===== src/rtl/input_device_module_pkg.sv =====
// Shared definitions for the input device: status word layout and register select codes.
package input_device_module_pkg;

  localparam int ST_EMPTY   = 0;
  localparam int ST_FULL    = 1;
  localparam int ST_OVF     = 2;
  localparam int ST_CNT_LSB = 8;

  localparam logic SEL_STATUS = 1'b0;
  localparam logic SEL_DATA   = 1'b1;

  // Assemble the CPU-visible status word; unused bits read as zero.
  function automatic logic [31:0] pack_status(input logic empty, input logic full,
                                              input logic ovf, input logic [7:0] cnt);
    logic [31:0] s;
    s                    = '0;
    s[ST_EMPTY]          = empty;
    s[ST_FULL]           = full;
    s[ST_OVF]            = ovf;
    s[ST_CNT_LSB +: 8]   = cnt;
    return s;
  endfunction

endpackage


===== src/rtl/input_device_module_sync_fifo.sv =====
// Small synchronous FIFO. push/pop arrive already qualified by the caller
// (no push when full without a pop, no pop when empty).
module sync_fifo_module #(
  parameter int DEPTH = 4,
  parameter int AW    = 2
) (
  input  logic          clk,
  input  logic          rst,
  input  logic          push,
  input  logic          pop,
  input  logic [31:0]   din,
  output logic [31:0]   dout,
  output logic [AW:0]   count,
  output logic          empty,
  output logic          full
);

  logic [31:0] mem_q [DEPTH];
  logic [31:0] mem_d [DEPTH];
  logic [AW-1:0] wptr_q, wptr_d;
  logic [AW-1:0] rptr_q, rptr_d;
  logic [AW:0]   count_q, count_d;

  // Next-state: write at wptr, advance pointers, track occupancy.
  always_comb begin
    mem_d   = mem_q;
    wptr_d  = wptr_q;
    rptr_d  = rptr_q;
    count_d = count_q;
    if (push) begin
      mem_d[wptr_q] = din;
      wptr_d        = wptr_q + 1'b1;
    end
    if (pop) begin
      rptr_d = rptr_q + 1'b1;
    end
    case ({push, pop})
      2'b10:   count_d = count_q + 1'b1;
      2'b01:   count_d = count_q - 1'b1;
      default: count_d = count_q;
    endcase
  end

  // State register; reset clears storage too so nothing stale survives.
  always_ff @(posedge clk or posedge rst) begin
    if (rst) begin
      for (int i = 0; i < DEPTH; i++) mem_q[i] <= '0;
      wptr_q  <= '0;
      rptr_q  <= '0;
      count_q <= '0;
    end else begin
      mem_q   <= mem_d;
      wptr_q  <= wptr_d;
      rptr_q  <= rptr_d;
      count_q <= count_d;
    end
  end

  assign count = count_q;
  assign empty = (count_q == '0);
  assign full  = (count_q == (AW+1)'(DEPTH));
  assign dout  = empty ? 32'h0 : mem_q[rptr_q];

endmodule


===== src/rtl/input_device_module.sv =====
// CPU-readable input peripheral: buffers externally strobed words and exposes
// the FIFO head or a status word on the shared data/select interface.
module input_device_module
  import input_device_module_pkg::*;
#(
  parameter int DEPTH = 4,
  parameter int AW    = 2
) (
  input  logic        clk,
  input  logic        rst,
  input  logic [31:0] ext_data,
  input  logic        ext_valid,
  output logic        ext_ready,
  input  logic        sel_signal,
  input  logic        re,
  input  logic        we,
  input  logic [31:0] Data_in,
  output logic [31:0] Data_out,
  output logic        irq
);

  logic [31:0] fifo_dout;
  logic [AW:0] fifo_count;
  logic        fifo_empty;
  logic        fifo_full;

  logic        pop_acc;
  logic        push_acc;
  logic        ovf_set;
  logic        ovf_clr;
  logic [AW:0] count_nxt;
  logic        ovf_q, ovf_d;
  logic        irq_q, irq_d;
  logic [31:0] status;
  logic        unused_din;

  assign unused_din = ^{Data_in[31:3], Data_in[1:0]};

  // CPU decode and push/pop qualification; a full FIFO still accepts a word
  // when the CPU frees a slot on the same edge.
  always_comb begin
    pop_acc   = re && (sel_signal == SEL_DATA) && !fifo_empty;
    push_acc  = ext_valid && (!fifo_full || pop_acc);
    ovf_set   = ext_valid && fifo_full && !pop_acc;
    ovf_clr   = we && (sel_signal == SEL_STATUS) && Data_in[ST_OVF];
    count_nxt = fifo_count + {{AW{1'b0}}, push_acc} - {{AW{1'b0}}, pop_acc};
  end

  sync_fifo_module #(
    .DEPTH (DEPTH),
    .AW    (AW)
  ) u_fifo (
    .clk   (clk),
    .rst   (rst),
    .push  (push_acc),
    .pop   (pop_acc),
    .din   (ext_data),
    .dout  (fifo_dout),
    .count (fifo_count),
    .empty (fifo_empty),
    .full  (fifo_full)
  );

  // Sticky overflow; a set on the same edge as a clear takes priority.
  always_comb begin
    ovf_d = ovf_q;
    if (ovf_clr) ovf_d = 1'b0;
    if (ovf_set) ovf_d = 1'b1;
    irq_d = (count_nxt != '0);
  end

  // Overflow flag and interrupt registers.
  always_ff @(posedge clk or posedge rst) begin
    if (rst) begin
      ovf_q <= 1'b0;
      irq_q <= 1'b0;
    end else begin
      ovf_q <= ovf_d;
      irq_q <= irq_d;
    end
  end

  // Read mux: status word or FIFO head (zero when empty).
  always_comb begin
    status   = pack_status(fifo_empty, fifo_full, ovf_q, 8'(fifo_count));
    Data_out = (sel_signal == SEL_DATA) ? fifo_dout : status;
  end

  assign ext_ready = !fifo_full;
  assign irq       = irq_q;

endmodule


===== config.mk =====
export PLATFORM = ihp-sg13g2
export DESIGN_NAME = input_device_module
export DESIGN_NICKNAME = d
export VERILOG_FILES = /design/src/rtl/input_device_module_pkg.sv /design/src/rtl/input_device_module_sync_fifo.sv /design/src/rtl/input_device_module.sv
export SDC_FILE = /design/constraint.sdc
export NUM_CORES = 1
export LEC_CHECK = 0
export ABC_CLOCK_PERIOD_IN_PS = 3400
export BUFFER_PORTS_ARGS = -buffer_cell sg13g2_buf_4
export CAP_MARGIN = 25
export CORE_AREA = 20 20 198 201
export DETAILED_ROUTE_END_ITERATION = 7
export DIE_AREA = 0 0 218 221
export GPL_TIMING_DRIVEN = 0
export PLACE_DENSITY_LB_ADDON = 0.2
export SETUP_SLACK_MARGIN = 0.2
export SLEW_MARGIN = 20
export SYNTH_ARGS = -nofsm -noshare
export SYNTH_HDL_FRONTEND = slang
export SYNTH_SLANG_ARGS = --single-unit

===== constraint.sdc =====
create_clock -name clk -period 3.4 [get_ports clk]
set_input_delay 0.51 -clock clk [delete_from_list [all_inputs] [get_ports clk]]
set_output_delay 0.51 -clock clk [all_outputs]
set_load 0.01 [all_outputs]

# After elaboration in Yosys (flattened, before gate mapping)
# Index checks and enable logic that the tools add are counted.
[totals]
regBits = 137
latch_bits = 0
ramBits = 0
rom_bits = 0
in_bits = 70
out_inout_bits = 34
elab_cells = 51
mem_count = 0
[classes]
n_addsub = 6
n_mul = 0
n_div = 0
magnitude_cmp = 3
n_eq_ne = 3
shift = 0
mux = 11
bitwise_logic = 3
n_reduce_logical = 16
[op_table]
columns = ["op", "n"]
rows = [
  ["32-bit two-way mux", 5],
  ["128-bit bitwise mux", 1],
  ["32-bit binary-select mux with 2-bit select", 1],
  ["32-bit demux with 2-bit select", 1],
  ["1-bit logical AND", 8],
  ["3-bit greater-or-equal comparator (second input constant)", 2],
  ["2-bit NOT with 3-bit output", 2],
  ["3-bit case mux with 2 select lines", 1],
  ["2-bit by 1-bit adder with 2-bit output (second input constant)", 2],
  ["2-bit nonzero test", 2],
  ["3-bit by 1-bit adder with 3-bit output", 1],
  ["3-bit by 1-bit adder with 3-bit output (second input constant)", 1],
  ["3-bit equality test (second input constant)", 1],
  ["1-bit zero test", 3],
  ["3-bit zero test", 1],
  ["3-bit by 1-bit less-than comparator with 1-bit output (second input constant)", 1],
  ["3-bit nonzero test", 1],
  ["3-bit by 1-bit subtractor with 3-bit output", 1],
  ["3-bit by 1-bit subtractor with 3-bit output (second input constant)", 1],
  ["2-bit by 1-bit equality test with 1-bit output (second input constant)", 1],
  ["2-bit equality test (second input constant)", 1],
  ["1-bit two-way mux", 2],
  ["1-bit logical OR", 1],
  ["1-bit NOT", 1],
]

# Longest topological paths before layout
# Gate-level depths: netlist of the first run.
[logic_depth]
ltp_word = 8
depth_mapped = 8
ltp_nobuf = 4

# Modules after synthesis
# Synthesis of the first run repeated with hierarchy kept, for this count alone.
[unflattened]
hier_cells = 438
hier_area_um2 = 11802.6
[modules_own_cells]
columns = ["module", "instances", "cells_per_inst", "area_each_um2", "seq_area_each_um2"]
rows = [
  ["sync_fifo_module", 1, 379, 11142.2, 6613.5],
  ["input_device_module", 1, 59, 660.4, 98.0],
]

# Worst setup path before layout of the first run
# OpenSTA, ideal clock, no wires.
[synth_path]
kind = "in2out"
start = "in sel_signal"
end = "out Data_out[11]"
arrival_time_ns = 1.053
required_time_ns = 2.890
path_slack_ns = 1.837
path_stages = 5
n_path_buf = 2
cell_sequence = "buf_8 -> inv_1 -> nor2_1 -> buf_1 -> and2_1"
[synth_via]
elab_chain_len = 1
[synth_rtl]
columns = ["element", "line", "source"]
rows = [
  ["from (decl)", "input_device_module.sv:14", "input logic sel_signal,"],
  ["32-bit two-way mux", "input_device_module.sv:86", "Data_out = (sel_signal == SEL_DATA) ? fifo_dout : status;"],
  ["to (decl)", "input_device_module.sv:18", "output logic [31:0] Data_out,"],
]
# No other way between the ends.

# Worst setup path in the final report of the first run
[layout_path]
start = "reg u_fifo.count_q[2] (netlist: u_fifo.count[2])"
end = "out Data_out[1]"
[layout_via]
elab_chain_len = 3
elab_cells_between_ends = 4
cone_classes = "1 x eq/ne; 2 x mux; 1 x reduce/logical"
[layout_rtl]
columns = ["element", "line", "source"]
rows = [
  ["from (decl)", "input_device_module_sync_fifo.sv:22", "logic [AW:0] count_q, count_d;"],
  ["from (signal assigned)", "input_device_module_sync_fifo.sv:55", "count_q <= count_d;"],
  ["3-bit zero test", "input_device_module_sync_fifo.sv:60", "assign empty = (count_q == '0);"],
  ["32-bit two-way mux", "input_device_module_sync_fifo.sv:62", "assign dout = empty ? 32'h0 : mem_q[rptr_q];"],
  ["32-bit two-way mux *", "input_device_module.sv:86", ""],
]
# Every way passes the cells marked *; elsewhere a longest branch is shown, timed or not.

==> metrics.md, run 1 <==
| Metric | Value |
|---|---|
| Final TNS setup | 0 ns |
| Detail Route Antenna Nets | 0 |
| 1st-iter DRT viols | 120 |
| Height of the die | 221 um |
| Most frequent cells in the layout | dfrbpq_1 (137), mux2_1 (129), buf_4 (78), buf_1 (57), buf_8 (38) |
| Setup bufs post-CTS | 0 |
| DR WL/cell | 37.6 um |
| TritonCTS Buffers | 49 |
| H-Tree Depth | 5 |
| Root buffer cell | buf_8 |
| Fill cell count | 1744 |
| Total Wirelength | 22300 um |
| Hold Buf Count CTS | 0 |
| Post-synthesis sequential area ratio | 0.580 |
| Post-layout instance area | 14500 um2 |
| Setup Viol. Count Final | 0 |
| Vias | 3851 |
| Gpl congestion | 0.508 |
| RSZ-0062 raised after global routing | no |
| Status | finished, violations left |
| Die area | 48200 um2 |
| P per Cell Area | 534 nW/um2 |
| Hold Path Class | flip-flop to flip-flop |
| Non-Filler Instances | 593 |
| CP delay by family, top | buffers and inverters |
| Period minus WS final | 2.29 ns |
| Rows | 47 |
| Placed insts | 535 |
| Critical Path, Cell by Cell | buf_1 -> buf_1 -> nor3_1 -> nor2_1 -> buf_2 -> buf_1 -> nand2_1 -> o21ai_1 -> buf_4 |
| CTS tree | built |
| First-pass GRT wire length | 33500 um |
| Max cap viols | 0 |
| Synthesis-to-finish area growth | 25.1% |
| Core area | 31600 um2 |
| Port-buffer cells | 70 |
| Clock transition at path regs | 0.03 ns |
| Pre-CTS setup slack | 1.31 ns |
| Buffer and inverter count on the worst path | 5 |
| Critical path's largest stage delay | 0.22 ns |
| # resized after CTS | 0 |
| Period Utilization, post-route | 0.673 |
| Synth Cell Area | 11600 um2 |
| DRC errors left | 0 |
| Unique masters post-synth | 29 |
| Max Freq | 0.437 GHz |
| Maximum number of pins on one net before global-route repair | 17 |
| Commonest non-fill, non-tap cell in the layout | dfrbpq_1 |
| Dpl hpwl | 16600 um |
| DR vias/cell | 6.49 |
| Final WS setup | 1.11 ns |
| Clock Latency Late Sink | 0.37 ns |
| Mean post-synth cell area | 27.7 um2 |
| Failing checks | fanout limit |
| Well Taps | 0 |
| Drt first pass iters | 4 |
| Placed inst area | 12900 um2 |
| Initial Util | 0.367 |
| CP endpoint kind | primary output |
| Total gr overflow | 0 |
| NumNets Final | 656 |
| Cell count after synthesis | 418 |
| Chip width | 218 um |
| Yosys reg bits | 137 |
| Vias in the first global route | 4426 |
| Worst-Margin Slew | 0.465 ns |
| Lkg Pwr | 1200 nW |
| I/O Pins | 104 |
| CP Launch Type | flip-flop |
| Critical Path AT | 1.78 ns |
| All-layer global routing usage | 0.0631 |
| CTS Sinks | 137 |
| Max-fanout violation count | 1 |
| Ratio of cells with drive above 1 in the final layout | 0.245 |
| YS warnings | 1 |
| Worst-path fanout max | 8 |
| Initial antenna violation count | 0 |
| Ant. Diodes | 0 |
| Clk_skew | 0.00433 ns |
| Slew margin rel. | 0.815 |
| Final hold viol count | 0 |
| CTS Buffer Depth | 3 |
| Fin. max-slew vios | 0 |
| Pwr Total | 7.73 mW |
| Peak supply drop | 8.26 mV |
| Crit-path most repeated cell | buf_1 |
| Worst EP required | 2.89 ns |
| Setup CP Type | flip-flop to primary output |
| Final Util | 0.459 |
| Syn_nets | 488 |
| Critical-path top delay cell | nor2_1 |
| WHS | 0.304 ns |
[report_power, final]
| part | internal, mW | total [mW] | switching (mW) |
|---|---|---|---|
| Sequential | 3.29 | 3.56 | 0.263 |
| Clock | 1.40 | 1.98 | 0.582 |
| Combinational | 1.40 | 2.19 | 0.786 |
[final timing paths]
kind,from,end,slack [ns],cells past startpoint
max in group asynchronous,rst,u_fifo.mem_q[100]$_DFFE_PP0P_,2.03,6
worst min register to register,u_fifo.wptr_q[1]$_DFFE_PP0P_,u_fifo.wptr_q[1]$_DFFE_PP0P_,0.30,1
min in group asynchronous,rst,u_fifo.mem_q[60]$_DFFE_PP0P_,0.53,3
worst max register to register,u_fifo.count[2]$_DFFE_PP0P_,u_fifo.mem_q[52]$_DFFE_PP0P_,1.83,9
worst max-delay path,u_fifo.count[2]$_DFFE_PP0P_,Data_out[1],1.11,9
worst min-delay path,u_fifo.wptr_q[1]$_DFFE_PP0P_,u_fifo.wptr_q[1]$_DFFE_PP0P_,0.30,1
[layout make-up]
| cell class | count | area [um2] | area share |
|---|---|---|---|
| buffer | 34 | 515 | 0.0356 |
| clock buffer | 49 | 1500 | 0.104 |
| clock inverter | 9 | 49.0 | 0.00338 |
| inverter | 7 | 38.1 | 0.00263 |
| multi-input combinational | 240 | 4320 | 0.298 |
| sequential | 137 | 6710 | 0.463 |
| timing repair buffer | 117 | 1360 | 0.0937 |
[cell families after synthesis]
logic type             synth area share
multiplexers                      0.307
flip-flops                        0.580
AND/OR/NAND/NOR                  0.0470
buffers and inverters            0.0478
AO/OA/AOI/OAI                    0.0120
XOR/XNOR                        0.00627
[state kept, by name, indices dropped and copies added (netlist names)]
register	flops
u_fifo.rptr_q	2
u_fifo.count	3
irq	1
u_fifo.mem_q	128
ovf_q	1
u_fifo.wptr_q	2
[synthesized netlist by cell type, drive strengths merged]
master,instances,area [um2]
dfrbpq,137,6710
nor3,4,36.3
a22oi,5,54.2
nor2,6,47.2
a21o,1,12.7
buf,34,515
nor2b,1,9.07
nand4,1,10.9
o21ai,3,27.2
and4,1,14.5
xor2,1,14.5
nor4,1,10.9
nand2,7,54.4
and3,1,12.7
a21oi,5,45.4
xnor2,4,58.1
mux4,32,1220
nand3,6,54.4
and2,30,272
or3,1,12.7
nand2b,1,9.07
mux2,129,2340
inv,7,38.1
[metal layers]
layer,track usage,wire length (um)
Metal3,0.106,10500
Metal2,0.151,11800
Metal4,0,44
Metal5,0,0
[worst register-to-register path: stages, from the launching register on]
cell,delay [ns]
dfrbpq_1,0.17
buf_1,0.08
buf_1,0.15
nand3_1,0.10
buf_2,0.12
nand3_1,0.05
buf_2,0.15
buf_4,0.14
buf_1,0.26
mux2_1,0.23
No activity file was read; power rests on OpenSTA's default activity.
==> run 2: changes to the inputs <==
Settings changed: ABC_AREA set to 1, ABC_CLOCK_PERIOD_IN_PS 3400 to 2100, CORE_AREA 20 20 198 201 to 20 20 207 210, DIE_AREA 0 0 218 221 to 0 0 227 230.
Clock period 3.4 ns to 2.1 ns, I/O delays scaled along.
==> metrics.md, run 2 <==
| Metric | Value |
|---|---|
| Setup Viol. Count Final | 0 |
| Failing checks | fanout limit |
| Gpl congestion | 0.503 |
| Metal3 WL | 15400 um |
| Most numerous cell in the Yosys netlist | nand2_1 |
| Cell count after synthesis | 845 |
| RSZ-0062 raised after global routing | yes |
| Max-fanout violation count | 1 |
| Final hold viol count | 0 |
| Clock transition at path regs | 0.03 ns |
| CP delay by family, top | buffers and inverters |
| H-Tree Depth | 5 |
| Biggest register | u_fifo.mem_q |
| TritonCTS Buffers | 49 |
| Slew margin rel. | 0.899 |
| Critical-path top delay cell | dfrbpq_1 |
| Lkg Pwr | 1250 nW |
| Metal4 Wirelength | 1200 um |
| Detail Route Antenna Nets | 0 |
| Placed insts | 1006 |
| DR WL/cell | 31.2 um |
| Worst-Margin Slew | 0.254 ns |
| Most frequent cells in the layout | nand2_1 (205), dfrbpq_1 (137), o21ai_1 (110), buf_4 (102), buf_1 (95) |
| Root buffer cell | buf_8 |
| CTS Sinks | 137 |
| Synth top area share | 0.529 |
| Rows | 49 |
| Synthesis-to-finish area growth | 28.2% |
| Worst EP required | 1.78 ns |
| Well Taps | 0 |
| Reg power frac | 0.424 |
| Die area | 52200 um2 |
| Critical Path, Cell by Cell | buf_4 -> inv_1 -> buf_4 -> buf_8 -> buf_2 -> buf_8 -> a21oi_1 -> o21ai_1 -> a21oi_1 -> buf_4 |
| Period minus WS final | 1.79 ns |
| R2R setup slack | 0.36 ns |
| Initial antenna violation count | 0 |
| Pwr Total | 13.0 mW |
| Period Utilization, post-route | 0.851 |
| Vias | 6569 |
| Synth top area cells | dfrbpq_1 (53%), nand2_1 (12%), o21ai_1 (7.9%), nand4_1 (5.7%), a21oi_1 (4.6%) |
| Yosys reg bits | 137 |
| First-pass GRT wire length | 49600 um |
| Peak supply drop | 18.0 mV |
| Switching power | 3.80 mW |
| Mean post-synth cell area | 15.0 um2 |
| Commonest non-fill, non-tap cell in the layout | nand2_1 |
| P per Cell Area | 801 nW/um2 |
| CP endpoint kind | primary output |
| Total Wirelength | 33300 um |
| Port-buffer cells | 71 |
| Clk_skew | 0.00690 ns |
| NumNets Final | 1130 |
| Max reg flops | 128 |
| Critical Path AT | 1.47 ns |
| Crit-path most repeated cell | buf_4 |
| Pre-CTS setup slack | 0.0783 ns |
| Synth Cell Area | 12700 um2 |
| Critical path's largest stage delay | 0.17 ns |
| CP Launch Type | flip-flop |
| Gate power share | 0.324 |
| I/O Pins | 104 |
| Dpl hpwl | 25100 um |
| DRC errors left | 0 |
| Total gr overflow | 0 |
| Initial Util | 0.367 |
| Post-synthesis sequential area ratio | 0.529 |
| Most common library cells after synthesis | nand2_1 (205), dfrbpq_1 (137), o21ai_1 (110) |
| Unique masters post-synth | 21 |
| Sw Ratio | 0.291 |
| Top Layer Used | Metal5 |
| Status | finished, violations left |
| Maximum number of pins on one net before global-route repair | 17 |
| YS warnings | 1 |
| Fin. max-slew vios | 0 |
| Final WS setup | 0.312 ns |
| Non-Filler Instances | 1067 |
| Yosys top cell by area | dfrbpq_1 |
| 1st-iter DRT viols | 312 |
| Ys flop type | dfrbpq_1 |
| Worst-path fanout max | 8 |
| Buffer and inverter count on the worst path | 7 |
| Max cap viols | 0 |
| Vias in the first global route | 6813 |
| CTS Buffer Depth | 3 |
| Core area | 34600 um2 |
| Max Freq | 0.559 GHz |
| Height of the die | 230 um |
| Clock Latency Late Sink | 0.37 ns |
| Int Pwr | 9.25 mW |
| Chip width | 227 um |
| Syn_nets | 915 |
| Drt first pass iters | 4 |
| CTS tree | built |
| Ratio of cells with drive above 1 in the final layout | 0.197 |
| All-layer global routing usage | 0.0855 |
| Ant. Diodes | 0 |
| DR vias/cell | 6.16 |
| Hold Path Class | input port to flip-flop |
| Clock share of power | 0.251 |
| Metal2 wire length | 16600 um |
| Setup CP Type | flip-flop to primary output |
[run 2: worst reg2reg max path: stages, from the launching register on]
cell and delay [ns]:
dfrbpq_1 0.22, nor2_2 0.09, nand2_2 0.05, nand3_1 0.07, buf_2 0.13, a21oi_2 0.17, buf_8 0.12, buf_1 0.19
buf_4 0.17, buf_1 0.21, nand4_1 0.15, nand2_1 0.05
[run 2: metrics by stage]
stage	hold slack, ns	utilization	TNS [ns]	area (um2)
final	0.122	0.471	0	16300
after detailed placement	0.279	0.416	0	14400
after global placement	0.275	0.397	-30.94	13700
after CTS	0.100	0.464	0	16100
after floorplan	0.265	-	0	12700
after global routing	0.0999	0.471	0	16300
[run 2: final cells by class]
type / count / area (um2)
timing repair buffer: 164 / 1920
sequential: 137 / 6710
clock inverter: 9 / 49.0
fill: 2096 / 18300
multi-input combinational: 555 / 4880
inverter: 83 / 463
clock buffer: 49 / 1500
buffer: 70 / 764
[run 2: final timing paths]
| path | from | end | depth (start not counted) |
|---|---|---|---|
| max | u_fifo.rptr_q[1]$_DFFE_PP0P_ | Data_out[19] | 10 |
| min reg2reg | u_fifo.mem_q[118]$_DFFE_PP0P_ | u_fifo.mem_q[118]$_DFFE_PP0P_ | 2 |
| min | ext_data[28] | u_fifo.mem_q[60]$_DFFE_PP0P_ | 3 |
| max reg2reg | u_fifo.count[0]$_DFFE_PP0P_ | u_fifo.mem_q[9]$_DFFE_PP0P_ | 11 |
| min in group asynchronous | rst | u_fifo.mem_q[88]$_DFFE_PP0P_ | 4 |
| max in group asynchronous | rst | u_fifo.mem_q[115]$_DFFE_PP0P_ | 6 |
[run 2: logic make-up (layout without fill, tap and decap cells)]
family	after synthesis	in the layout	synth area share
XOR/XNOR	4	4	0.00457
flip-flops	137	137	0.529
buffers and inverters	153	375	0.0926
AO/OA/AOI/OAI	176	176	0.126
AND/OR/NAND/NOR	375	375	0.248
[run 2: per-layer routing]
| layer | GRT usage | vias to the layer above |
|---|---|---|
| Metal5 | 0 | - |
| Metal4 | 0.00112 | 5 |
| Metal3 | 0.144 | 163 |
| Metal2 | 0.204 | 3060 |
| Metal1 | - | 3341 |
[run 2: power by group through the flow]
stage	registers [mW]	logic, mW	clock network [mW]
after floorplan	5.47	2.33	0
after global placement	5.56	3.64	0
after detailed placement	5.55	3.94	0
after CTS	5.53	4.07	3.29
after global routing	5.60	4.69	3.43
final	5.54	4.23	3.28
[run 2: timing repair]
item                                    4_1_cts  5_1_grt
cloned                                        0        0
hold endpoints to repair                      0        0
gates resized for setup                      35       45
hold buffers                                  0        0
pin swaps                                     1        6
endpoints found under the setup margin       30       84
setup buffers                                 0        3
==> run 3: changes to the inputs <==
Settings changed: BUFFER_PORTS_ARGS -buffer_cell sg13g2_buf_4 to -buffer_cell sg13g2_buf_2, GPL_TIMING_DRIVEN 0 to unset.
==> metrics.md, run 3 (same netlist as run 2, synthesis figures left out) <==
| Metric | Value |
|---|---|
| Peak supply drop | 23.4 mV |
| Worst-Margin Slew | 0.253 ns |
| CP delay by family, top | buffers and inverters |
| CTS Buffer Depth | 3 |
| Pwr Total | 12.1 mW |
| Synthesis-to-finish area growth | 19.4% |
| Port-buffer cells | 72 |
| Final Util | 0.438 |
| DRC errors left | 0 |
| Critical path's largest stage delay | 0.21 ns |
| # resized after CTS | 1 |
| Final hold viol count | 0 |
| CP endpoint kind | primary output |
| Most frequent cells in the layout | nand2_1 (205), dfrbpq_1 (137), o21ai_1 (110), buf_1 (105), buf_2 (91) |
| Maximum number of pins on one net before global-route repair | 17 |
| Dpl hpwl | 19900 um |
| I/O Pins | 104 |
| Gpl congestion | 0.505 |
| Ant. Diodes | 0 |
| Lkg Pwr | 1300 nW |
| Critical Path AT | 1.44 ns |
| Die area | 52200 um2 |
| Setup Viol. Count Final | 0 |
| Status | finished, violations left |
| Metal2 wire length | 14300 um |
| Metal3 WL | 11900 um |
| Worst EP required | 1.78 ns |
| Setup CP Type | flip-flop to primary output |
| 1st-iter DRT viols | 273 |
| Max cap viols | 0 |
| Clock Latency Late Sink | 0.37 ns |
| Final TNS setup | 0 ns |
| Clock transition at path regs | 0.02 ns |
| Critical path depth | 7 |
| CP Launch Type | flip-flop |
| Biggest register | u_fifo.mem_q |
| Drt first pass iters | 4 |
| All-layer global routing usage | 0.0694 |
| Max-fanout violation count | 1 |
| Root buffer cell | buf_8 |
| Metal4 Wirelength | 205 um |
| Chip width | 227 um |
| Total Wirelength | 26400 um |
| Hold Path Depth | 3 |
| Max Freq | 0.568 GHz |
| DR vias/cell | 5.84 |
| Slew margin rel. | 0.899 |
| CTS tree | built |
| NumNets Final | 1095 |
| Worst-path fanout max | 8 |
| Reg2Reg Depth | 8 |
| Ratio of cells with drive above 1 in the final layout | 0.147 |
| First-pass GRT wire length | 41800 um |
| WHS | 0.131 ns |
| CTS Sinks | 137 |
| Setup bufs post-CTS | 0 |
| Failing checks | fanout limit |
| TritonCTS Buffers | 49 |
| P per Cell Area | 795 nW/um2 |
| Height of the die | 230 um |
| Placed insts | 974 |
| Detail Route Antenna Nets | 0 |
| Vias | 6029 |
| Initial Util | 0.367 |
| Fin. max-slew vios | 0 |
| Storage cell area | 6710 um2 |
| Critical Path, Cell by Cell | buf_1 -> buf_1 -> a21oi_1 -> o21ai_1 -> nand3_1 -> o21ai_1 -> buf_2 |
| Clk_skew | 0.00719 ns |
| Period Utilization, post-route | 0.838 |
| DR WL/cell | 25.6 um |
| Critical-path top delay cell | buf_1 |
| RSZ-0062 raised after global routing | yes |
| H-Tree Depth | 5 |
| Total gr overflow | 0 |
| Multi-input combinational cell area | 4810 um2 |
| Well Taps | 0 |
| Hold Buf Count CTS | 0 |
| Rows | 49 |
| Period minus WS final | 1.76 ns |
| Initial antenna violation count | 0 |
| Fill cell count | 2155 |
| Core area | 34600 um2 |
| Non-Filler Instances | 1032 |
| Commonest non-fill, non-tap cell in the layout | nand2_1 |
| Hold Path Class | input port to flip-flop |
| Buffer and inverter count on the worst path | 3 |
| Vias in the first global route | 6423 |
| Max reg flops | 128 |
run 3: changes by cell type in the layout (fill, tap and decap cells not counted):
| cell | before | now |
|---|---|---|
| buf_4 | 102 | 3 |
| buf_2 | 25 | 91 |
| a21oi_1 | 53 | 65 |
| a21oi_2 | 13 | 1 |
| buf_8 | 45 | 33 |
| buf_1 | 95 | 105 |
| inv_1 | 88 | 89 |
| inv_4 | 1 | 0 |
run 3: per-layer routing:
metal / global-route usage / vias to the layer above / part of all wire
Metal1: - / 3278 / -
Metal2: 0.169 / 2703 / 0.54
Metal3: 0.115 / 45 / 0.45
Metal4: 0 / 3 / 0.0078
Metal5: 0 / - / 0.00057
run 3: layout make-up:
type,instances,share of cell area
Clock buffer,49,0.0992
Clock inverter,9,0.00323
Inverter,83,0.0302
Multi-Input combinational cell,555,0.317
Sequential cell,137,0.443
Timing Repair Buffer,199,0.108
run 3: where the power goes:
group / internal [mW] / switching [mW]
Combinational: 1.29 / 1.99
Sequential: 5.19 / 0.381
Clock: 2.27 / 0.943
run 3: final timing paths:
| path | startpoint | endpoint | slack, ns |
|---|---|---|---|
| max | u_fifo.rptr_q[1]$_DFFE_PP0P_ | Data_out[10] | 0.34 |
| min | ext_data[5] | u_fifo.mem_q[5]$_DFFE_PP0P_ | 0.13 |
| max reg2reg | u_fifo.count[0]$_DFFE_PP0P_ | u_fifo.mem_q[102]$_DFFE_PP0P_ | 0.60 |
| min reg2reg | u_fifo.mem_q[111]$_DFFE_PP0P_ | u_fifo.mem_q[111]$_DFFE_PP0P_ | 0.28 |
| max in group asynchronous | rst | u_fifo.wptr_q[1]$_DFFE_PP0P_ | 1.23 |
| min in group asynchronous | rst | u_fifo.mem_q[30]$_DFFE_PP0P_ | 0.28 |
run 3: worst register-to-register path, delay by kind of cell, from the launching register on:
kind / cells / stage delay, ns
buf+inv: 2 / 0.26
simple gates: 4 / 0.59
flops: 1 / 0.22
compound gates: 2 / 0.31
run 3: per-stage QoR:
step / setup WS, ns / area [um2]
after global placement: 0.411 / 13600
final: 0.340 / 15200
after global routing: 0.199 / 15200
after detailed placement: 0.423 / 13600
after floorplan: 0.381 / 12700
after CTS: 0.205 / 15100
